This run uses the IHP SG13G2 PDK with a modified .lib file. The gates' delay, capacitance and power values were changed, so the results differ from those of the original IHP SG13G2. The other PDK files (.lef, .gds, wire RC) are unchanged.

[config.mk]
export PLATFORM = ihp-sg13g2
export DESIGN_NAME = hazard_scoreboard
export DESIGN_NICKNAME = d
export VERILOG_FILES = /design/src/rtl/hazard_pkg.sv /design/src/rtl/hz_youngest_match.sv /design/src/rtl/hazard_scoreboard.sv
export SDC_FILE = /design/constraint.sdc
export NUM_CORES = 1
export LEC_CHECK = 0
export BUFFER_PORTS_ARGS = -buffer_cell sg13g2_buf_2
export CORE_MARGIN = 30
export CORE_UTILIZATION = 45
export CTS_CLUSTER_SIZE = 4
export DETAILED_ROUTE_END_ITERATION = 10
export GPL_TIMING_DRIVEN = 1
export LIB_FILES = /design/modified/sg13g2_stdcell_typ_1p20V_25C.lib
export PLACE_DENSITY = 0.69
export SLEW_MARGIN = 10
export SYNTH_ARGS = -nofsm -noshare
export SYNTH_HDL_FRONTEND = slang
export SYNTH_SLANG_ARGS = --single-unit
[constraint.sdc]
create_clock -name clk -period 2.7 [get_ports clk]
set_input_delay 0.81 -clock clk [delete_from_list [all_inputs] [get_ports clk]]
set_output_delay 0.81 -clock clk [all_outputs]
set_load 0.05 [all_outputs]
[src/rtl/hazard_pkg.sv]
// hazard_pkg: shared types and constants for the hazard scoreboard.
//   stage_rec_t : shadow destination record kept per post-decode stage
//   FWD_RF      : forwarding select value meaning "use the register file"
//   CP0_EPC     : CP0 register number of EPC
//   AW_DEF/TW_DEF : default register-address and Tuse/Tnew widths; the
//                   record fields are sized by these, so the scoreboard's
//                   AW/TW parameters must not exceed them.
//   age_rec()   : one-stage advance of a record (Tnew counts down to 0)
// Optional feature macro: HAZARD_EPC_INTERLOCK_EN adds the per-record epc bit.
package hazard_pkg;

  localparam int AW_DEF = 5;
  localparam int TW_DEF = 2;
  localparam int FWD_RF = 0;
  localparam logic [4:0] CP0_EPC = 5'd14;

  typedef struct packed {
    logic              valid;
    logic              wen;
    logic [AW_DEF-1:0] wa;
    logic [TW_DEF-1:0] tnew;
    logic [AW_DEF-1:0] rs;
    logic [AW_DEF-1:0] rt;
`ifdef HAZARD_EPC_INTERLOCK_EN
    logic              epc;
`endif
  } stage_rec_t;

  // A record moving one stage down the pipe is one cycle closer to
  // having its result available.
  function automatic stage_rec_t age_rec(input stage_rec_t r);
    stage_rec_t a;
    a = r;
    if (a.tnew != '0) a.tnew = a.tnew - 1'b1;
    return a;
  endfunction

endpackage

[src/rtl/hz_youngest_match.sv]
// hz_youngest_match: priority finder over the stage records.
// Finds the youngest (lowest-numbered) stage k >= MIN_STAGE whose record
// writes the register 'addr' (register 0 never matches).
//   recs : stage records 1..NSTAGE
//   addr : register being looked up
//   hit  : a matching record exists
//   idx  : stage number of the youngest match (0 when no hit)
//   tnew : remaining Tnew of that record (0 when no hit)
// Optional feature macro: HAZARD_EPC_INTERLOCK_EN (record layout only).
module hz_youngest_match
  import hazard_pkg::*;
#(
  parameter int NSTAGE = 3,
  parameter int MIN_STAGE = 1,
  localparam int SW = $clog2(NSTAGE + 1)
) (
  input  stage_rec_t        recs [1:NSTAGE],
  input  logic [AW_DEF-1:0] addr,
  output logic              hit,
  output logic [SW-1:0]     idx,
  output logic [TW_DEF-1:0] tnew
);

  // Scan from the oldest stage toward the youngest so the last hit written
  // is the youngest one.
  always_comb begin
    hit  = 1'b0;
    idx  = '0;
    tnew = '0;
    for (int k = NSTAGE; k >= 1; k--) begin
      if (k >= MIN_STAGE && recs[k].valid && recs[k].wen &&
          recs[k].wa == addr && addr != '0) begin
        hit  = 1'b1;
        idx  = SW'(k);
        tnew = recs[k].tnew;
      end
    end
  end

  // Source-register fields travel with the record but are not looked at here.
  logic unused_fields;
  always_comb begin
    unused_fields = 1'b0;
    for (int k = 1; k <= NSTAGE; k++) begin
      unused_fields = unused_fields ^ (^recs[k].rs) ^ (^recs[k].rt);
`ifdef HAZARD_EPC_INTERLOCK_EN
      unused_fields = unused_fields ^ recs[k].epc;
`endif
    end
  end

endmodule

[src/rtl/hazard_scoreboard.sv]
// hazard_scoreboard: decode-side hazard unit for the in-order MIPS core.
// Keeps a shadow record of every in-flight instruction past decode plus an
// MDU busy countdown, and derives the decode stall and the forwarding
// selects for the D, E and M consumers.
//   clk, rst_n          : clock, asynchronous active-low reset
//   d_*                 : decode-slot instruction attributes
//   flush               : clear every post-decode record this edge
//   stall               : freeze F/D, inject a bubble into E
//   fwd_d_rs/rt         : D-stage source selects (0 = RF, k = stage k)
//   fwd_e_rs/rt         : E-stage operand selects (0 or 2..NSTAGE)
//   fwd_m_rt            : M-stage store-data select (0 or 3..NSTAGE)
//   mdu_busy            : MDU countdown nonzero
// Optional feature macro: HAZARD_EPC_INTERLOCK_EN -- when defined, eret is
// held in decode while an mtc0-to-EPC is still in flight; when undefined,
// d_eret and d_mtc0_epc are ignored.
module hazard_scoreboard
  import hazard_pkg::*;
#(
  parameter int NSTAGE  = 3,
  parameter int AW      = AW_DEF,
  parameter int TW      = TW_DEF,
  parameter int MUL_LAT = 5,
  parameter int DIV_LAT = 10,
  localparam int SW = $clog2(NSTAGE + 1)
) (
  input  logic          clk,
  input  logic          rst_n,
  input  logic          d_valid,
  input  logic [AW-1:0] d_rs,
  input  logic [AW-1:0] d_rt,
  input  logic [TW-1:0] d_tuse_rs,
  input  logic [TW-1:0] d_tuse_rt,
  input  logic          d_wen,
  input  logic [AW-1:0] d_wa,
  input  logic [TW-1:0] d_tnew,
  input  logic          d_mdu_start,
  input  logic          d_mdu_div,
  input  logic          d_mdu_related,
  input  logic          d_eret,
  input  logic          d_mtc0_epc,
  input  logic          flush,
  output logic          stall,
  output logic [SW-1:0] fwd_d_rs,
  output logic [SW-1:0] fwd_d_rt,
  output logic [SW-1:0] fwd_e_rs,
  output logic [SW-1:0] fwd_e_rt,
  output logic [SW-1:0] fwd_m_rt,
  output logic          mdu_busy
);

  localparam int MAX_LAT = (DIV_LAT > MUL_LAT) ? DIV_LAT : MUL_LAT;
  localparam int CW = $clog2(MAX_LAT + 1);

  stage_rec_t        rec [1:NSTAGE];
  stage_rec_t        d_rec;
  logic [CW-1:0]     mdu_cnt;
  logic              issue;

  // Decode instruction packaged as the record it becomes in stage 1.
  always_comb begin
    d_rec       = '0;
    d_rec.valid = 1'b1;
    d_rec.wen   = d_wen;
    d_rec.wa    = AW_DEF'(d_wa);
    d_rec.tnew  = TW_DEF'(d_tnew);
    d_rec.rs    = AW_DEF'(d_rs);
    d_rec.rt    = AW_DEF'(d_rt);
`ifdef HAZARD_EPC_INTERLOCK_EN
    d_rec.epc   = d_mtc0_epc;
`endif
  end

  // The decode instruction moves into stage 1 only when it is real, not
  // held by a stall, and not killed by a flush.
  assign issue = d_valid & ~stall & ~flush;

  always_ff @(posedge clk or negedge rst_n) begin
    if (!rst_n) begin
      for (int k = 1; k <= NSTAGE; k++) rec[k] <= '0;
    end else if (flush) begin
      for (int k = 1; k <= NSTAGE; k++) rec[k] <= '0;
    end else begin
      rec[1] <= issue ? d_rec : '0;
      for (int k = 2; k <= NSTAGE; k++) rec[k] <= age_rec(rec[k-1]);
    end
  end

  // MDU countdown: a flush does not cancel an op already issued, but a
  // start killed by the flush never loads it.
  always_ff @(posedge clk or negedge rst_n) begin
    if (!rst_n) begin
      mdu_cnt <= '0;
    end else if (issue && d_mdu_start) begin
      mdu_cnt <= d_mdu_div ? CW'(DIV_LAT) : CW'(MUL_LAT);
    end else if (mdu_cnt != '0) begin
      mdu_cnt <= mdu_cnt - 1'b1;
    end
  end

  assign mdu_busy = (mdu_cnt != '0);

  // Youngest-writer lookups for each consumer.
  logic              hit_drs, hit_drt, hit_ers, hit_ert, hit_mrt;
  logic [SW-1:0]     idx_drs, idx_drt, idx_ers, idx_ert, idx_mrt;
  logic [TW_DEF-1:0] tn_drs, tn_drt, tn_ers, tn_ert, tn_mrt;
  logic [AW_DEF-1:0] m_rt;

  if (NSTAGE >= 2) begin : g_m_addr
    assign m_rt = rec[2].rt;
  end else begin : g_m_none
    assign m_rt = '0;
  end

  hz_youngest_match #(.NSTAGE(NSTAGE), .MIN_STAGE(1)) u_match_d_rs (
    .recs(rec), .addr(AW_DEF'(d_rs)), .hit(hit_drs), .idx(idx_drs), .tnew(tn_drs));
  hz_youngest_match #(.NSTAGE(NSTAGE), .MIN_STAGE(1)) u_match_d_rt (
    .recs(rec), .addr(AW_DEF'(d_rt)), .hit(hit_drt), .idx(idx_drt), .tnew(tn_drt));
  hz_youngest_match #(.NSTAGE(NSTAGE), .MIN_STAGE(2)) u_match_e_rs (
    .recs(rec), .addr(rec[1].rs), .hit(hit_ers), .idx(idx_ers), .tnew(tn_ers));
  hz_youngest_match #(.NSTAGE(NSTAGE), .MIN_STAGE(2)) u_match_e_rt (
    .recs(rec), .addr(rec[1].rt), .hit(hit_ert), .idx(idx_ert), .tnew(tn_ert));
  hz_youngest_match #(.NSTAGE(NSTAGE), .MIN_STAGE(3)) u_match_m_rt (
    .recs(rec), .addr(m_rt), .hit(hit_mrt), .idx(idx_mrt), .tnew(tn_mrt));

  // Forward only from the youngest writer, and only once its result exists;
  // an older ready writer holds a stale value.
  assign fwd_d_rs = (hit_drs && tn_drs == '0) ? idx_drs : SW'(FWD_RF);
  assign fwd_d_rt = (hit_drt && tn_drt == '0) ? idx_drt : SW'(FWD_RF);
  assign fwd_e_rs = (hit_ers && tn_ers == '0) ? idx_ers : SW'(FWD_RF);
  assign fwd_e_rt = (hit_ert && tn_ert == '0) ? idx_ert : SW'(FWD_RF);
  assign fwd_m_rt = (hit_mrt && tn_mrt == '0) ? idx_mrt : SW'(FWD_RF);

  logic rs_stall, rt_stall, mdu_stall, epc_stall;

  assign rs_stall  = hit_drs && (tn_drs > TW_DEF'(d_tuse_rs));
  assign rt_stall  = hit_drt && (tn_drt > TW_DEF'(d_tuse_rt));
  assign mdu_stall = d_mdu_related & mdu_busy;

`ifdef HAZARD_EPC_INTERLOCK_EN
  logic epc_pending;
  always_comb begin
    epc_pending = 1'b0;
    for (int k = 1; k <= NSTAGE; k++) begin
      if (rec[k].valid && rec[k].epc) epc_pending = 1'b1;
    end
  end
  assign epc_stall = d_eret & epc_pending;
`else
  assign epc_stall = 1'b0;
  logic unused_epc_in;
  assign unused_epc_in = d_eret ^ d_mtc0_epc;
`endif

  assign stall = d_valid & (rs_stall | rt_stall | mdu_stall | epc_stall);

endmodule

[ihp-sg13g2_excerpts/config.mk]
# Excerpt of ihp-sg13g2/config.mk
# A value set with ?= is a default, which the design's own settings replace.
export DONT_USE_CELLS += \
sg13g2_lgcp_1 \
sg13g2_sighold \
sg13g2_slgcp_1 \
sg13g2_dfrbp_2
export IO_PLACER_V ?= Metal2
export IO_PLACER_H ?= Metal3
export CORE_MARGIN ?= 17.5
export PLACE_DENSITY ?= 0.65
export MIN_ROUTING_LAYER    ?= Metal2
export MAX_ROUTING_LAYER    ?= Metal5
[ihp-sg13g2_excerpts/tech.lef]
# Excerpt of ihp-sg13g2/lef/sg13g2_tech.lef
LAYER Metal1
  TYPE ROUTING ;
  DIRECTION HORIZONTAL ;
  PITCH 0.42 ;
  WIDTH 0.16 ;
END Metal1
LAYER Metal2
  TYPE ROUTING ;
  DIRECTION VERTICAL ;
  PITCH 0.48 ;
  WIDTH 0.20 ;
END Metal2
LAYER Metal3
  TYPE ROUTING ;
  DIRECTION HORIZONTAL ;
  PITCH 0.42 ;
  WIDTH 0.20 ;
END Metal3
LAYER Metal4
  TYPE ROUTING ;
  DIRECTION VERTICAL ;
  PITCH 0.48 ;
  WIDTH 0.20 ;
END Metal4
LAYER Metal5
  TYPE ROUTING ;
  DIRECTION HORIZONTAL ;
  PITCH 0.42 ;
  WIDTH 0.20 ;
END Metal5
# Excerpt of ihp-sg13g2/lef/sg13g2_stdcell.lef
SITE CoreSite
  CLASS CORE ;
  SIZE 0.48 BY 3.78 ;
END CoreSite
[ihp-sg13g2_excerpts/setRC.tcl]
# Excerpt of ihp-sg13g2/setRC.tcl
# Resistance in kohm and capacitance in pF, per um of wire. Final timing uses extracted values instead.
set_layer_rc -layer Metal2 -resistance 2.53519E-03 -capacitance 1.69121E-04
set_layer_rc -layer Metal3 -resistance 1.54329E-03 -capacitance 1.82832E-04
set_layer_rc -layer Metal4 -resistance 6.31424E-04 -capacitance 1.66454E-04
set_layer_rc -layer Metal5 -resistance 6.84051E-04 -capacitance 8.57431E-05
set_wire_rc -signal -resistance 2.07259E-03 -capacitance 1.73072E-04
set_wire_rc -clock -resistance 2.48603E-03 -capacitance 1.44812E-04
[ihp-sg13g2_excerpts/modified/cells.lib]
/* modified .lib (not the original values) */
/* An excerpt, not the whole library; the values are the modified ones that the flow read. It holds,
   for a selection of cell families, the type with the most instances after synthesis of run 1. It
   also covers part of the worst setup path after synthesis of run 1. Some of that path's arcs have
   their delay table, with only the index points near the path's slews and loads. Where several
   tables fit an arc's edges, the slowest sets its delay; tables that set no delay on this path are
   left out. The other tables are samples, cut to their first index points. Other cells, attributes
   and tables are omitted. */
/* /design/modified/sg13g2_stdcell_typ_1p20V_25C.lib (modified) */
library (sg13g2_stdcell_typ_1p20V_25C) {
  delay_model : table_lookup;
  capacitive_load_unit (1,pf);
  leakage_power_unit : "1pW";
  time_unit : "1ns";
  voltage_unit : "1V";
  nom_voltage : 1.2;
  power_lut_template (POWER_7x7ds1) {
    variable_1 : input_transition_time;
    variable_2 : total_output_net_capacitance;
  }
  lu_table_template (TIMING_DELAY_7x7ds1) {
    variable_1 : input_net_transition;
    variable_2 : total_output_net_capacitance;
  }
  power_lut_template (passive_POWER_7x1ds1) {
    variable_1 : input_transition_time;
  }
  cell (sg13g2_a21oi_1) {
    area : 9.072;
    cell_leakage_power : 90.4368;
    pin (Y) {
      direction : "output";
      function : "!((A1*A2)+B1)";
      max_capacitance : 0.3;
    }
    pin (A1) {
      direction : "input";
      capacitance : 0.00325503;
    }
    pin (A2) {
      direction : "input";
      capacitance : 0.00329345;
    }
    pin (B1) {
      direction : "input";
      capacitance : 0.00310855;
    }
  }
  cell (sg13g2_a221oi_1) {
    area : 14.5152;
    pin (Y) {
      direction : "output";
      function : "!((A1*A2)+(B1*B2)+C1)";
      max_capacitance : 0.3;
      timing () {
        related_pin : "A1";
        timing_sense : negative_unate;
        timing_type : combinational;
        when : "(A2 * B1 * !B2 * !C1)";
        cell_rise (TIMING_DELAY_7x7ds1) {
          index_1 ("0.0186, 0.0966");
          index_2 ("0.001, 0.0234");
          values ( \
            "0.103586, 0.298129", \
            "0.131083, 0.327666" \
          );
        }
      }
    }
    pin (A1) {
      direction : "input";
      capacitance : 0.00320387;
    }
    pin (A2) {
      direction : "input";
      capacitance : 0.00324267;
    }
    pin (B1) {
      direction : "input";
      capacitance : 0.00315849;
    }
    pin (B2) {
      direction : "input";
      capacitance : 0.00326224;
    }
    pin (C1) {
      direction : "input";
      capacitance : 0.00308437;
    }
  }
  cell (sg13g2_and2_1) {
    area : 9.072;
    cell_leakage_power : 127.977;
    pin (X) {
      direction : "output";
      function : "(A*B)";
      max_capacitance : 0.3;
      timing () {
        related_pin : "A";
        timing_sense : positive_unate;
        timing_type : combinational;
        cell_rise (TIMING_DELAY_7x7ds1) {
          index_1 ("0.0186, 0.0966, 0.174");
          index_2 ("0.001, 0.0234, 0.039");
          values ( \
            "0.0808829, 0.1648, 0.218118", \
            "0.120154, 0.205259, 0.258484", \
            "0.145925, 0.232038, 0.285539" \
          );
        }
      }
    }
    pin (A) {
      direction : "input";
      capacitance : 0.00264426;
    }
    pin (B) {
      direction : "input";
      capacitance : 0.00263756;
    }
  }
  cell (sg13g2_buf_1) {
    area : 7.2576;
    cell_leakage_power : 135.69;
    pin (X) {
      direction : "output";
      function : "A";
      max_capacitance : 0.3;
      timing () {
        related_pin : "A";
        timing_sense : positive_unate;
        timing_type : combinational;
        cell_rise (TIMING_DELAY_7x7ds1) {
          index_1 ("0.0186, 0.0966, 0.174");
          index_2 ("0.001, 0.0234");
          values ( \
            "0.0830005, 0.192576", \
            "0.138567, 0.249211", \
            "0.173326, 0.285201" \
          );
        }
      }
    }
    pin (A) {
      direction : "input";
      capacitance : 0.002535;
    }
  }
  cell (sg13g2_dfrbpq_1) {
    area : 48.9888;
    cell_leakage_power : 387.992;
    pin (Q) {
      direction : "output";
      function : "IQ";
      max_capacitance : 0.3;
      timing () {
        related_pin : "CLK";
        timing_sense : non_unate;
        timing_type : rising_edge;
        cell_rise (TIMING_DELAY_7x7ds1) {
          index_1 ("0.0186, 0.0966, 0.174");
          index_2 ("0.001, 0.0234");
          values ( \
            "0.153186, 0.217125", \
            "0.190005, 0.254508", \
            "0.215161, 0.279545" \
          );
        }
      }
    }
    pin (CLK) {
      direction : "input";
      capacitance : 0.00229883;
      internal_power () {
        rise_power (passive_POWER_7x1ds1) {
          index_1 ("0.0186, 0.0966, 0.174");
          values ( \
            "0.00950025, 0.00916803, 0.00919073" \
          );
        }
      }
    }
    pin (D) {
      direction : "input";
      capacitance : 0.00117828;
    }
    pin (RESET_B) {
      direction : "input";
      capacitance : 0.00422193;
    }
    ff (IQ,IQN) {
      clear : "RESET_B'";
      clocked_on : "CLK";
      next_state : "D";
    }
  }
  cell (sg13g2_inv_1) {
    area : 5.4432;
    cell_leakage_power : 48.5125;
    pin (Y) {
      direction : "output";
      function : "!(A)";
      max_capacitance : 0.3;
      timing () {
        related_pin : "A";
        timing_sense : negative_unate;
        timing_type : combinational;
        cell_rise (TIMING_DELAY_7x7ds1) {
          index_1 ("0.0186, 0.0966");
          index_2 ("0.001, 0.0234, 0.039");
          values ( \
            "0.0217986, 0.0899907, 0.135825", \
            "0.0422234, 0.135022, 0.182683" \
          );
        }
      }
    }
    pin (A) {
      direction : "input";
      capacitance : 0.00321154;
    }
  }
  cell (sg13g2_mux2_1) {
    area : 18.144;
    cell_leakage_power : 184.754;
    pin (X) {
      direction : "output";
      function : "(!S*A0)+(S*A1)";
      max_capacitance : 0.3;
      timing () {
        related_pin : "A0";
        timing_sense : positive_unate;
        timing_type : combinational;
        cell_rise (TIMING_DELAY_7x7ds1) {
          index_1 ("0.0186, 0.0966, 0.174");
          index_2 ("0.001, 0.0234, 0.039");
          values ( \
            "0.12131, 0.229746, 0.297905", \
            "0.17584, 0.284787, 0.353095", \
            "0.212948, 0.323266, 0.391794" \
          );
        }
      }
    }
    pin (A0) {
      direction : "input";
      capacitance : 0.00314202;
    }
    pin (A1) {
      direction : "input";
      capacitance : 0.00325961;
    }
    pin (S) {
      direction : "input";
      capacitance : 0.00570685;
    }
  }
  cell (sg13g2_nand2b_1) {
    area : 9.072;
    cell_leakage_power : 70.7399;
    pin (Y) {
      direction : "output";
      function : "!(!A_N*B)";
      max_capacitance : 0.3;
      timing () {
        related_pin : "A_N";
        timing_sense : positive_unate;
        timing_type : combinational;
        cell_rise (TIMING_DELAY_7x7ds1) {
          index_1 ("0.0186, 0.0966, 0.174");
          index_2 ("0.001, 0.0234, 0.039");
          values ( \
            "0.0635497, 0.143427, 0.196522", \
            "0.104238, 0.184812, 0.238135", \
            "0.1299, 0.21121, 0.26445" \
          );
        }
      }
    }
    pin (A_N) {
      direction : "input";
      capacitance : 0.00199554;
    }
    pin (B) {
      direction : "input";
      capacitance : 0.00269258;
    }
  }
  cell (sg13g2_nor2b_1) {
    area : 9.072;
    cell_leakage_power : 88.5754;
    pin (Y) {
      direction : "output";
      function : "!(A+!B_N)";
      max_capacitance : 0.3;
      internal_power () {
        related_pin : "B_N";
        rise_power (POWER_7x7ds1) {
          index_1 ("0.0186, 0.0966, 0.174");
          index_2 ("0.001, 0.0234");
          values ( \
            "0.0049334, 0.00512252", \
            "0.00482075, 0.00506282", \
            "0.00478304, 0.00500538" \
          );
        }
      }
    }
    pin (A) {
      direction : "input";
      capacitance : 0.00353741;
    }
    pin (B_N) {
      direction : "input";
      capacitance : 0.00274178;
    }
  }
  cell (sg13g2_nor4_1) {
    area : 10.8864;
    pin (Y) {
      direction : "output";
      function : "!(A+B+C+D)";
      max_capacitance : 0.3;
      timing () {
        related_pin : "C";
        timing_sense : negative_unate;
        timing_type : combinational;
        cell_rise (TIMING_DELAY_7x7ds1) {
          index_1 ("0.0186, 0.0966, 0.174");
          index_2 ("0.039, 0.0648");
          values ( \
            "0.50951, 0.790985", \
            "0.534131, 0.816313", \
            "0.557031, 0.839789" \
          );
        }
      }
    }
    pin (A) {
      direction : "input";
      capacitance : 0.00361397;
    }
    pin (B) {
      direction : "input";
      capacitance : 0.00363363;
    }
    pin (C) {
      direction : "input";
      capacitance : 0.00359652;
    }
    pin (D) {
      direction : "input";
      capacitance : 0.00342743;
    }
  }
  cell (sg13g2_o21ai_1) {
    area : 9.072;
    cell_leakage_power : 69.652;
    pin (Y) {
      direction : "output";
      function : "!((A1+A2)*B1)";
      max_capacitance : 0.3;
      timing () {
        related_pin : "A1";
        timing_sense : negative_unate;
        timing_type : combinational;
        cell_rise (TIMING_DELAY_7x7ds1) {
          index_1 ("0.0186, 0.0966");
          index_2 ("0.001, 0.0234");
          values ( \
            "0.0969202, 0.324259", \
            "0.138255, 0.371246" \
          );
        }
      }
    }
    pin (A1) {
      direction : "input";
      capacitance : 0.00367499;
    }
    pin (A2) {
      direction : "input";
      capacitance : 0.00364125;
    }
    pin (B1) {
      direction : "input";
      capacitance : 0.0034985;
    }
  }
  cell (sg13g2_or3_1) {
    area : 12.7008;
    pin (X) {
      direction : "output";
      function : "(A+B+C)";
      max_capacitance : 0.3;
      timing () {
        related_pin : "A";
        timing_sense : positive_unate;
        timing_type : combinational;
        cell_fall (TIMING_DELAY_7x7ds1) {
          index_1 ("0.0966, 0.174");
          index_2 ("0.001, 0.0234");
          values ( \
            "0.174371, 0.256228", \
            "0.194921, 0.278069" \
          );
        }
      }
    }
    pin (A) {
      direction : "input";
      capacitance : 0.00316496;
    }
    pin (B) {
      direction : "input";
      capacitance : 0.00308371;
    }
    pin (C) {
      direction : "input";
      capacitance : 0.00293176;
    }
  }
  cell (sg13g2_or4_1) {
    area : 14.5152;
    cell_leakage_power : 83.153;
    pin (X) {
      direction : "output";
      function : "(A+B+C+D)";
      max_capacitance : 0.3;
    }
    pin (A) {
      direction : "input";
      capacitance : 0.00315718;
    }
    pin (B) {
      direction : "input";
      capacitance : 0.00304652;
    }
    pin (C) {
      direction : "input";
      capacitance : 0.00300656;
    }
    pin (D) {
      direction : "input";
      capacitance : 0.00290639;
    }
  }
  cell (sg13g2_xor2_1) {
    area : 14.5152;
    cell_leakage_power : 129.372;
    pin (X) {
      direction : "output";
      function : "(A^B)";
      max_capacitance : 0.3;
      timing () {
        related_pin : "B";
        timing_sense : positive_unate;
        timing_type : combinational;
        when : "!A";
        cell_fall (TIMING_DELAY_7x7ds1) {
          index_1 ("0.0186, 0.0966");
          index_2 ("0.001, 0.0234, 0.039");
          values ( \
            "0.140069, 0.245445, 0.306326", \
            "0.194068, 0.301944, 0.363345" \
          );
        }
      }
      internal_power () {
        related_pin : "B";
        rise_power (POWER_7x7ds1) {
          index_1 ("0.0186, 0.0966");
          index_2 ("0.001, 0.0234, 0.039");
          values ( \
            "0.00801527, 0.00754299, 0.00729882", \
            "0.00722923, 0.00716661, 0.00700885" \
          );
        }
      }
    }
    pin (A) {
      direction : "input";
      capacitance : 0.00494093;
    }
    pin (B) {
      direction : "input";
      capacitance : 0.00441662;
    }
  }
}
# results with the modified .lib
# Word-level counts from Yosys, hierarchy flattened
# Cells that the tools add are included.
# op_classes
n_reduce_logical	47
addsub	3
mux	45
n_eq_ne	11
n_bitwise	8
order_cmp	2
# ops
op	count
2-to-1 mux 2 bit	29
2-to-1 mux 57 bit	1
== test 5 bit	11
logical AND 1 bit	33
nonzero test 5 bit	5
2-to-1 mux 19 bit	1
2-to-1 mux 4 bit	3
2-to-1 mux 1 bit	11
logical NOT 2 bit	5
nonzero test 2 bit	3
bitwise AND 1 bit	4
greater-than comparator 2 bit	2
nonzero test 4 bit	1
subtractor 2 x 1 -> 2 bit (second input constant)	2
subtractor 4 x 1 -> 4 bit (second input constant)	1
NOT 1 bit	2
bitwise OR 1 bit	2
# word_totals
reg_bits	51
word_cells	133
in_bits	31
output_inout_bits	12

# Logic depth before layout (Yosys ltp)
# Gate-level depths: netlist of run 1.
# depth
ltp_word	16
depth_mapped	10
depth_no_buf	8

# Modules after synthesis
# From an unflattened synthesis of run 1, not the netlist that was laid out.
# hier_totals
hier_cells	337
area_unflattened_um2	5983.7
# modules_own_cells
mod	area_per_inst_um2	cells_each	seq_area_each_um2	n_inst
hazard_scoreboard	4113.2	177	2988.3	1
hz_youngest_match (u_match_d_rs ...)	508.0	44	0.0	2
hz_youngest_match (u_match_e_rs ...)	335.7	28	0.0	2
hz_youngest_match (u_match_m_rt)	183.3	16	0.0	1

# Least setup slack after synthesis of run 1
# OpenSTA, ideal clock, no wires.
# synth_path
path_type	input to output
from	input d_rt[2]
to	output fwd_d_rt[1]
required_time_ns	1.890
n_path_buf	0
cell_stages	6
path_slack_ns	-0.399
arrival_ns	2.289
path_cell_list	xor2_1 or3_1 or4_1 a221oi_1 nor2_1 nor4_1
# synth_via
elab_chain_cells	9
word_cells_on_any_way	22
cone_classes	3 x eq/ne; 10 x mux; 9 x reduce/logical
# synth_lines
item	line	rtl
from (decl)	hazard_scoreboard.sv:30	input logic [AW-1:0] d_rt,
== test 5 bit	hz_youngest_match.sv:32	recs[k].wa == addr && addr != '0) begin
logical AND 1 bit	hz_youngest_match.sv:31	if (k >= MIN_STAGE && recs[k].valid && recs[k].wen &&
logical AND 1 bit	hz_youngest_match.sv:32	
2-to-1 mux 2 bit (3 in a row)	hz_youngest_match.sv:31	
logical NOT 2 bit	hazard_scoreboard.sv:128	assign fwd_d_rt = (hit_drt && tn_drt == '0) ? idx_drt : SW'(FWD_RF);
logical AND 1 bit	hazard_scoreboard.sv:128	
2-to-1 mux 2 bit *	hazard_scoreboard.sv:128	
to (decl)	hazard_scoreboard.sv:44	output logic [SW-1:0] fwd_d_rt,
# Mark *: on every way between the ends. The rest lies on a longest branch, timed or not.

# Worst setup path after layout of run 1
# layout_path
from	input d_rt[2]
to	output stall
# layout_via
elab_chain_cells	11
word_cells_on_any_way	21
cone_classes	1 x order compare; 3 x eq/ne; 6 x mux; 3 x bitwise; 8 x reduce/logical
# layout_lines
item	line	rtl
== test 5 bit	hz_youngest_match.sv:32	
logical AND 1 bit	hz_youngest_match.sv:31	
logical AND 1 bit	hz_youngest_match.sv:32	
2-to-1 mux 2 bit (3 in a row)	hz_youngest_match.sv:31	
greater-than comparator 2 bit	hazard_scoreboard.sv:136	assign rt_stall = hit_drt && (tn_drt > TW_DEF'(d_tuse_rt));
logical AND 1 bit *	hazard_scoreboard.sv:136	
bitwise OR 1 bit * (2 in a row)	hazard_scoreboard.sv:154	assign stall = d_valid & (rs_stall | rt_stall | mdu_stall | epc_stall);
bitwise AND 1 bit *	hazard_scoreboard.sv:154	
to (decl)	hazard_scoreboard.sv:42	output logic stall,
# Marks and branches as above.

# Cells and area after synthesis of run 1, for the excerpt's cell types
# synth_cells_by_type
cell	count	total_area_um2
dfrbpq_1	46	2253.5
xor2_1	28	406.4
nor2b_1	26	235.9
and2_1	25	226.8
nor4_1	16	174.2
nand2b_1	12	108.9
inv_1	11	59.9
mux2_1	7	127.0
a21oi_1	6	54.4
a221oi_1	5	72.6
o21ai_1	5	45.4
buf_1	4	29.0
or4_1	2	29.0
or3_1	1	12.7
other types (19)	82	961.6
total	276	4797.2

# Slew, load and delay along the worst setup path after synthesis of run 1
# OpenSTA, ideal clock, no wires.
# synth_launch
path_type	input to output
input_arrival_ns	0.8100
# synth_arcs
cell	arc	edges	input_transition_ns	fanout	load_cap_pF	cell_delay_ns	out_arrival_ns
xor2_1	B -> X	fall -> fall	0.0000	2	0.0069	0.1546	0.9646
or3_1	A -> X	fall -> fall	0.1158	2	0.0065	0.1997	1.1644
or4_1	C -> X	fall -> fall	0.0491	3	0.0091	0.2264	1.3908
a221oi_1	A1 -> Y	fall -> rise	0.0671	2	0.0073	0.1757	1.5664
nor2_1	A -> Y	rise -> fall	0.1556	2	0.0072	0.0812	1.6476
nor4_1	C -> Y	fall -> rise	0.0545	1	0.0500	0.6410	2.2886
# synth_capture
arrival_ns	2.2886
required_time_ns	1.8900
path_slack_ns	-0.3986

# results with the modified .lib
==> reports/qor.csv, run 1 <==
metric,value,unit
rows,27,
ir_worst_vdd,0.00300,V
io_pins,43,
final_cell_count_no_fill,391,
cts-root-buf,buf_4,
synthCells,276,
rsz0062_at_grt,yes,
skew,0.0128,ns
yosysMostFrequentCell,dfrbpq_1,
hold_violations,0,
slew_headroom,86.9,%
seq_area,2270,µm²
path_class,in2out,
synth_cell_type_count,33,
finalInstanceArea,6330,µm²
cts-buffers-inserted,9,
grt_usage,5.35,%
metal3_usage,7.81,%
p_sw,0.000286,W
finalWirelength,10200,µm
area_growth,31.8,%
use_metal2,14.3,%
place_congestion,0.497,
finalPower,0.00137,W
maxCapViolCount,0,
insertion_delay,0.43,ns
grt.busiest_layer,Metal2,
period_share,121,%
synthesis.nets,307,
vias,2234,
synth_top_area_cell,dfrbpq_1,
p_leak,352,nW
drt-initial-drc-count,102,
die_h,163,µm
antenna_found_initial,0,
nNetsFinal,422,
multiInputGateArea,2460,µm²
crit_path_end_kind,primary output,
netlist_area,4800,µm²
grt-ovfl-total,0,
place_inst,363,
combPwrFrac,18.0,%
status,finished with violations,
cp-start-kind,input pin,
grt_pass1_wl,15800,µm
max_freq,305,MHz
slew_violations,0,
cpPeakStageDelay,0.25,ns
power.internal,0.00108,W
dr.pass1.iters,4,
routed_via_density,5.71,
setup_ws,-0.577,ns
critPathBufInv,2,
yosys_warnings,1,
violations,setup timing,
dp_hpwl,7980,µm
seqPwrFrac,64.4,%
crit_chain,buf_16 > xor2_1 > or3_1 > or4_1 > a221oi_1 > nor3_1 > o21ai_1 > nand3_1 > and2_2 > buf_8,
placed_area,5500,µm²
hp-class,reg2reg,
synth.avg_cell_area,17.4,µm²
cts_max_path_buffers,2,
critPathTopFamily,simple AND/OR/NAND/NOR gates,
ant_nets,0,
synthTopCellsByArea,"dfrbpq_1 (47%), xor2_1 (8.5%), xnor2_1 (5.4%), nor2b_1 (4.9%), and2_1 (4.7%)",
n_fill_cell,532,
period_needed,3.28,ns
max_slew.worst_pin.slew,0.329,ns
ys_seq_area_share,47.0,%
fin_hold_ws,0.297,ns
drive_gt1_share,24.3,%
dieArea,26700,µm²
ys_ff_latch,46,
htree_levels,3,
clk_pin_slew,0.08,ns
grt_pass1_vias,2360,
tap_cells,0,
synth-main-ff-cell,dfrbpq_1,
wl_per_cell,26.1,µm
clock-sinks,46,
synth_common_cells,"dfrbpq_1 (46), xor2_1 (28), nor2b_1 (26), and2_1 (25), xnor2_1 (18)",
crit_fanout,5,
io_buffers,40,
swShare,20.9,%
yosysTopAreaCellShare,47.0,%
core,10500,µm²
cts_tree,built,
initial_core_util,45.8,%
powerDensity,216,nW/µm²
drv_fanout,0,
die_w,163,µm
slowest_stage,or4_1,
critPathRequiredTime,1.89,ns
cp.arrival,2.47,ns
use_metal4,0,%
power.share.clock,17.6,%
diodes,0,
finalSetupViolCount,16,
drc,0,
grt_max_degree,9,
[path summary, 6_finish.rpt]
kind | start | end | slack, ns | cells past startpoint
worst max-delay path | d_rt[2] | stall | -0.58 | 10
worst min-delay path | rec[56]$_DFF_PN0_ | rec[37]$_DFF_PN0_ | 0.30 | 1
worst max register to register | rec[33]$_DFF_PN0_ | rec[45]$_DFF_PN0_ | 0.20 | 11
worst min register to register | rec[56]$_DFF_PN0_ | rec[37]$_DFF_PN0_ | 0.30 | 1
max in group asynchronous | rst_n | rec[47]$_DFF_PN0_ | 1.32 | 3
min in group asynchronous | rst_n | rec[15]$_DFF_PN0_ | 0.91 | 2
[state kept, by name, indices dropped and copies added (netlist names)]
| signal | count |
|---|---|
| rec | 37 |
| mdu_cnt | 4 |
| m_rt | 5 |
[final cells by class]
cell class                      instances  area share, %
Sequential cell                        46           35.9
Inverter                               11          0.947
Clock buffer                           11           2.29
Multi-Input combinational cell        212           38.9
Timing Repair Buffer                  111           22.0
[logic make-up (layout without fill, tap and decap cells)]
group | count (synthesis) | count (layout) | share of synthesized area, %
and+or+nand+nor | 142 | 142 | 29.0
buffers and inverters | 18 | 133 | 3.59
muxes | 7 | 7 | 2.65
AOI/OAI and AO/OA | 17 | 17 | 3.82
xor gates and xnor gates | 46 | 46 | 13.9
DFF | 46 | 46 | 47.0
[what timing repair did]
action	CTS	global route
endpoints found under the setup margin	16	32
hold buffers	0	0
pin swaps	39	22
hold endpoints to repair	0	0
setup buffers	18	5
gates cloned	0	0
resized for setup	49	24
[per-stage QoR]
step	utilization (%)	TNS, ns	setup WS [ns]
after detailed placement	52.5	-12.24	-0.757
after global routing	60.3	-5.17	-0.690
after floorplan	-	-0.960	-0.229
after global placement	52.5	-11.27	-0.732
after CTS	58.6	-9.08	-0.563
final	60.3	-2.71	-0.577
[layer usage]
layer / routed length, µm / vias up
Metal4: 84 / 0
Metal2: 5940 / 1002
Metal1: - / 1210
Metal5: 0 / -
Metal3: 4170 / 22
[power by group through the flow]
| stage | sequential (W) | clock (W) | combinational (W) |
|---|---|---|---|
| final | 0.000879 | 0.000241 | 0.000246 |
| after global routing | 0.000883 | 0.000271 | 0.000270 |
| after CTS | 0.000878 | 0.000248 | 0.000240 |
| after detailed placement | 0.000895 | 0 | 0.000218 |
| after global placement | 0.000893 | 0 | 0.000211 |
| after floorplan | 0.000888 | 0 | 0.000154 |
[layout by cell type, fill, tap and decap left out, types with 2 or more instances in the layout]
master / Yosys / layout
or2_1: 2 / 2
and3_1: 4 / 4
dfrbpq_1: 46 / 37
nor2_2: 0 / 2
nor2_1: 12 / 10
nand2_1: 5 / 4
buf_4: 1 / 11
nor4_1: 16 / 10
or4_1: 2 / 2
inv_1: 11 / 11
buf_16: 1 / 3
nand2_2: 2 / 3
mux2_1: 7 / 7
nand4_1: 6 / 6
nor2b_1: 26 / 26
nand2b_1: 12 / 12
nor4_2: 3 / 9
xnor2_1: 18 / 18
and2_1: 25 / 24
o21ai_1: 5 / 5
a221oi_1: 5 / 5
buf_8: 1 / 25
dfrbpq_2: 0 / 9
buf_1: 4 / 56
buf_2: 0 / 27
nor3_1: 10 / 9
a21oi_1: 6 / 6
xor2_1: 28 / 28
nand3_1: 10 / 10
(Power assumes the default switching activity.)
==> run 2: changes to the inputs <==
ABC_AREA = 1   (was unset)
PLACE_DENSITY = 0.68   (was 0.69)
# results with the modified .lib
==> run 2 against run 1 <==
Against the previous run: critical endpoint unchanged; sequential share of layout area fell by 2.2 points; critical path depth rose by 4; die area rose by 7.8%; the run still ends with setup timing unresolved; highest routed layer is now Metal5; synthesized cell count rose by 53%; global-route usage rose by 0.50 points.
==> reports/qor.csv, run 2 <==
metric,value,unit,change
drive_gt1_share,28.9,%,was 24.3%
crit_chain,buf_8 > inv_4 > nor2_1 > nor2_1 > nor2_1 > nand2_2 > nor2_2 > nand3_1 > a21oi_2 > nor2b_1 > nor2_2 > nor2_2 > a21oi_2 > buf_8,,was buf_16 > xor2_1 > or3_1 > or4_1 > a221oi_1 > nor3_1 > o21ai_1 > nand3_1 > and2_2 > buf_8
synthCells,421,,was 276
netlist_area,5390,µm²,was 4800 µm²
violations,setup timing,,unchanged
finalPower,0.00138,W,was 0.00137 W
drt-initial-drc-count,172,,was 102
io_buffers,40,,unchanged
cp-start-kind,input pin,,unchanged
cts_tree,built,,unchanged
grt_pass1_vias,2868,,was 2360
cpPeakStageDelay,0.19,ns,was 0.25 ns
finalSetupViolCount,5,,was 16
period_share,106,%,was 121%
ys_ff_latch,46,,unchanged
setup_ws,-0.171,ns,was -0.577 ns
drv_fanout,0,,unchanged
wl_metal3,4970,µm,was 4170 µm
powerDensity,206,nW/µm²,was 216 nW/µm²
cts-buffers-inserted,9,,unchanged
dp_hpwl,9420,µm,was 7980 µm
cts-root-buf,buf_4,,unchanged
htree_levels,3,,unchanged
synth_cell_type_count,28,,was 33
period_needed,2.87,ns,was 3.28 ns
yosys_warnings,1,,unchanged
ant_nets,0,,unchanged
r2r_cells,17,,was 11
core,11500,µm²,was 10500 µm²
grt-ovfl-total,0,,unchanged
finalWirelength,12000,µm,was 10200 µm
max_freq,348,MHz,was 305 MHz
clock-sinks,46,,unchanged
clk_pin_slew,0.08,ns,about the same
routed_via_density,5.72,,was 5.71
dieArea,28700,µm²,was 26700 µm²
synth_common_cells,"nor2_1 (113), nand2_1 (50), dfrbpq_1 (46), inv_1 (39), nor2b_1 (30)",,"was dfrbpq_1 (46), xor2_1 (28), nor2b_1 (26), and2_1 (25), xnor2_1 (18)"
insertion_delay,0.44,ns,was 0.43 ns
maxCapViolCount,0,,unchanged
antenna_found_initial,0,,unchanged
nNetsFinal,539,,was 422
max_slew.worst_pin.slew,0.303,ns,was 0.329 ns
holdPathStages,1,,unchanged
tap_cells,0,,unchanged
critPathRequiredTime,1.89,ns,about the same
grt_usage,5.84,%,was 5.35%
wl_metal4,668,µm,was 84 µm
placed_area,6030,µm²,was 5500 µm²
slowest_stage,nand3_1,,was or4_1
initial_core_util,46.8,%,was 45.8%
ys_seq_area_share,41.8,%,was 47.0%
synth.avg_cell_area,12.8,µm²,was 17.4 µm²
largest_reg_flops,37,,unchanged
synthesis.nets,452,,was 307
ir_worst_vdd,0.00329,V,was 0.00300 V
rsz0062_at_grt,yes,,unchanged
final_cell_mix,"nor2_1 (102), dfrbpq_1 (45), nand2_1 (41), inv_1 (37), buf_1 (35)",,"was buf_1 (56), dfrbpq_1 (37), xor2_1 (28), buf_2 (27), nor2b_1 (26)"
hp-class,reg2reg,,unchanged
synthTopCellsByArea,"dfrbpq_1 (42%), nor2_1 (15%), nand2_1 (6.7%), nor2b_1 (5.0%), inv_1 (3.9%)",,"was dfrbpq_1 (47%), xor2_1 (8.5%), xnor2_1 (5.4%), nor2b_1 (4.9%), and2_1 (4.7%)"
top_register,rec,,unchanged
final_cell_count_no_fill,508,,was 391
path_class,in2out,,unchanged
die_w,169,µm,was 163 µm
area_growth,24.3,%,was 31.8%
p_leak,375,nW,was 352 nW
cp.arrival,2.06,ns,was 2.47 ns
n_fill_cell,675,,was 532
yosysMostFrequentCell,nor2_1,,was dfrbpq_1
rows,28,,was 27
cts_max_path_buffers,2,,unchanged
crit_path_end_kind,primary output,,unchanged
grt_max_degree,9,,unchanged
grt_pass1_wl,19100,µm,was 15800 µm
yosysTopAreaCellShare,41.8,%,was 47.0%
skew,0.0145,ns,was 0.0128 ns
vias,2905,,was 2234
hold_violations,0,,unchanged
slew_violations,0,,unchanged
place_congestion,0.509,,was 0.497
drc,0,,unchanged
wl_metal2,6380,µm,was 5940 µm
status,finished with violations,,unchanged
synth-main-ff-cell,dfrbpq_1,,unchanged
crit_fanout,5,,unchanged
synth_top_area_cell,dfrbpq_1,,unchanged
die_h,169,µm,was 163 µm
setup_tns,-0.715,ns,was -2.71 ns
place_inst,494,,was 363
final_common_cell,nor2_1,,was buf_1
finalInstanceArea,6700,µm²,was 6330 µm²
diodes,0,,unchanged
slew_headroom,87.9,%,was 86.9%
wl_per_cell,23.7,µm,was 26.1 µm
io_pins,43,,unchanged
dr.pass1.iters,4,,unchanged
[run 2: cell count changes after synthesis, moves of 15 or more]
cell / previous run / this run
nor2_1: 12 / 113
nand2_1: 5 / 50
inv_1: 11 / 39
xor2_1: 28 / 3
and2_1: 25 / 1
nor2_2: 0 / 18
xnor2_1: 18 / 3
[run 2: final cells by class]
| cell class | count | area, µm² | share of cell area [%] |
|---|---|---|---|
| multi-input combinational | 312 | 2880 | 43.0 |
| inverter | 57 | 383 | 5.71 |
| timing repair buffer | 82 | 1040 | 15.5 |
| clock buffer | 11 | 145 | 2.17 |
| sequential | 46 | 2260 | 33.6 |
[run 2: report_power, final]
group	switching, W	internal [W]
registers	0.0000270	0.000846
logic	0.000145	0.000120
clock network	0.000140	0.000105
total	0.000311	0.00107
[run 2: repair_timing]
item | in CTS | in global routing
resized for setup | 61 | 18
cloned | 0 | 0
hold buffers | 0 | 0
endpoints found under the setup margin | 10 | 11
setup buffers | 4 | 0
pin swaps | 23 | 17
[run 2: worst paths after layout]
path | endpoint | slack, ns | start
setup / recovery | stall | -0.17 | d_rt[1]
hold / removal | rec[18]$_DFF_PN0_ | 0.28 | rec[37]$_DFF_PN0_
setup reg to reg | rec[50]$_DFF_PN0_ | 0.45 | rec[13]$_DFF_PN0_
max in group asynchronous | rec[45]$_DFF_PN0_ | 1.26 | rst_n
min in group asynchronous | rec[29]$_DFF_PN0_ | 0.69 | rst_n
hold reg to reg | rec[18]$_DFF_PN0_ | 0.28 | rec[37]$_DFF_PN0_
[run 2: worst max-delay path, delay by kind of cell]
kind | cells | cell delay [ns]
compound gates | 2 | 0.19
buf+inv | 3 | 0.31
simple gates | 9 | 0.76
[run 2: stage by stage]
step	hold slack, ns	utilization [%]	setup WS (ns)
6_report	0.276	58.1	-0.171
5_1_grt	0.285	58.1	-0.322
4_1_cts	0.282	57.1	-0.158
3_5_place_dp	0.259	52.3	-0.404
3_3_place_gp	0.254	52.3	-0.367
2_1_floorplan	0.248	-	0.0739
[run 2: kinds of logic after synthesis]
family          Yosys count  synth area share (%)
compound gates           35                  6.48
buf+inv                  63                  8.44
simple gates            271                  41.7
xor+xnor                  6                  1.61
flops                    46                  41.8
[run 2: metal layers]
metal | part of all wire (%) | vias to the layer above | global-route usage (%)
Metal1 | - | 1539 | -
Metal2 | 53 | 1263 | 15.0
Metal3 | 41 | 101 | 8.89
Metal4 | 5.6 | 2 | 0.141
Metal5 | 0.13 | - | 0
==> run 3: changes to the inputs <==
BUFFER_PORTS_ARGS = -buffer_cell sg13g2_buf_1   (was -buffer_cell sg13g2_buf_2)
GPL_ROUTABILITY_DRIVEN = 0   (was unset)
# results with the modified .lib
==> run 3 against run 2 <==
Against the previous run: the run still ends with setup timing unresolved; critical path depth shrank 3; flip-flop and latch count is the same; combinational power is essentially flat; core utilization grew 0.079 points; via count shrank 0.69%; total power shrank 0.70%; clock power shrank 5%; sequential power is essentially flat; highest routed layer is now Metal4.
==> reports/qor.csv, run 3 (synthesis gave the netlist of run 2 again) <==
metric,value,unit,change
status,finished with violations,,unchanged
violations,setup timing,,unchanged
crit_fanout,5,,unchanged
area_growth,24.4,%,was 24.3%
drt-initial-drc-count,130,,was 172
rsz0062_at_grt,yes,,unchanged
period_share,109,%,was 106%
wl_per_cell,23.3,µm,was 23.7 µm
place_inst,500,,was 494
diodes,0,,unchanged
final_cell_count_no_fill,516,,was 508
seqPwrFrac,63.7,%,was 63.2%
maxCapViolCount,0,,unchanged
die_w,169,µm,unchanged
final_cell_mix,"nor2_1 (101), buf_1 (64), dfrbpq_1 (46), inv_1 (38), nand2_1 (37)",,"was nor2_1 (102), dfrbpq_1 (45), nand2_1 (41), inv_1 (37), buf_1 (35)"
clock-sinks,46,,unchanged
powerDensity,205,nW/µm²,was 206 nW/µm²
rows,28,,unchanged
postCtsHoldBufs,0,,unchanged
drv_fanout,0,,unchanged
p_sw,0.000302,W,was 0.000311 W
ir_worst_vdd,0.00285,V,was 0.00329 V
max_slew.worst_pin.slew,0.377,ns,was 0.303 ns
initial_core_util,46.8,%,unchanged
slew_violations,0,,unchanged
cts-root-buf,buf_4,,unchanged
p_leak,373,nW,was 375 nW
routed_via_density,5.59,,was 5.72
fin_util,58.2,%,was 58.1%
drc,0,,unchanged
hp-class,reg2reg,,unchanged
combPwrFrac,19.3,%,was 19.1%
tap_cells,0,,unchanged
grt_max_degree,9,,unchanged
path_class,in2out,,unchanged
io_pins,43,,unchanged
skew,0.00898,ns,was 0.0145 ns
finalSetupViolCount,5,,unchanged
hold_violations,0,,unchanged
final_common_cell,nor2_1,,unchanged
slew_headroom,85.0,%,was 87.9%
swShare,22.0,%,was 22.5%
drive_gt1_share,24.0,%,was 28.9%
max_freq,341,MHz,was 348 MHz
cp-start-kind,input pin,,unchanged
dieArea,28700,µm²,unchanged
finalWirelength,12000,µm,about the same
core,11500,µm²,unchanged
vias,2885,,was 2905
die_h,169,µm,unchanged
critPathRequiredTime,1.89,ns,about the same
setup_tns,-0.828,ns,was -0.715 ns
htree_levels,3,,unchanged
cts-buffers-inserted,9,,unchanged
io_buffers,40,,unchanged
grt-ovfl-total,0,,unchanged
insertion_delay,0.42,ns,was 0.44 ns
power.internal,0.00107,W,about the same
finalInstanceArea,6710,µm²,was 6700 µm²
period_needed,2.93,ns,was 2.87 ns
nNetsFinal,547,,was 539
dp_hpwl,9560,µm,was 9420 µm
crit_path_end_kind,primary output,,unchanged
grt_pass1_vias,2870,,was 2868
largest_reg_flops,37,,unchanged
grt_pass1_wl,18900,µm,was 19100 µm
cp.arrival,2.12,ns,was 2.06 ns
antenna_found_initial,0,,unchanged
cts_max_path_buffers,2,,unchanged
cts_tree,built,,unchanged
dr.pass1.iters,4,,unchanged
ant_nets,0,,unchanged
grt_usage,5.74,%,was 5.84%
clk_pin_slew,0.07,ns,was 0.08 ns
power.share.clock,17.0,%,was 17.7%
placed_area,6090,µm²,was 6030 µm²
setup_ws,-0.230,ns,was -0.171 ns
top_register,rec,,unchanged
-- run 3: per-layer routing --
| layer | wire, µm | global-route usage, % | share of wire (%) |
|---|---|---|---|
| Metal5 | 0 | 0 | 0 |
| Metal4 | 525 | 0.235 | 4.4 |
| Metal3 | 4890 | 8.54 | 41 |
| Metal2 | 6630 | 14.9 | 55 |
-- run 3: final timing paths --
kind                              startpoint                 to  slack (ns)  cells after the start
hold / removal             rec[56]$_DFF_PN0_  rec[37]$_DFF_PN0_        0.28                      1
min in group asynchronous              rst_n  rec[32]$_DFF_PN0_        0.83                      1
setup / recovery                     d_rs[2]        fwd_d_rs[1]       -0.23                     11
hold reg to reg            rec[56]$_DFF_PN0_  rec[37]$_DFF_PN0_        0.28                      1
setup reg to reg           rec[16]$_DFF_PN0_  rec[44]$_DFF_PN0_        0.58                     16
max in group asynchronous              rst_n  rec[12]$_DFF_PN0_        1.23                      3
-- run 3: cell type report --
class	count	area, µm²
fillers	674	4820
flip-flops and latches	46	2250
multi-input cells	312	2850
clock buffers	11	145
repair buffers	90	1080
inverters	57	377
-- run 3: timing repair --
action	CTS	global route
resized for setup	64	19
gates cloned	0	0
pin swaps	24	15
setup endpoints to repair	10	11
setup buffers	4	2
-- run 3: power groups by stage --
stage	sequential, W	clock [W]	combinational [W]
2_1_floorplan	0.000884	0	0.000170
3_3_place_gp	0.000890	0	0.000238
3_5_place_dp	0.000891	0	0.000244
4_1_cts	0.000874	0.000242	0.000258
5_1_grt	0.000878	0.000263	0.000294
6_report	0.000875	0.000233	0.000265
-- run 3: stage by stage --
stage | worst slack [ns] | total power (W) | hold slack [ns]
3_5_place_dp | -0.424 | 0.00114 | 0.254
3_3_place_gp | -0.413 | 0.00113 | 0.250
2_1_floorplan | 0.0739 | 0.00105 | 0.248
5_1_grt | -0.325 | 0.00143 | 0.292
4_1_cts | -0.174 | 0.00137 | 0.278
6_report | -0.230 | 0.00137 | 0.279
-- run 3: worst max-delay path: stages --
cell and delay [ns]:
buf_16 0.10, nor2_2 0.06, nand3_1 0.20, buf_1 0.22, nand2_2 0.09, nor3_2 0.05
nor2_2 0.07, a21oi_2 0.07, or2_1 0.15, nor3_2 0.10, buf_8 0.19
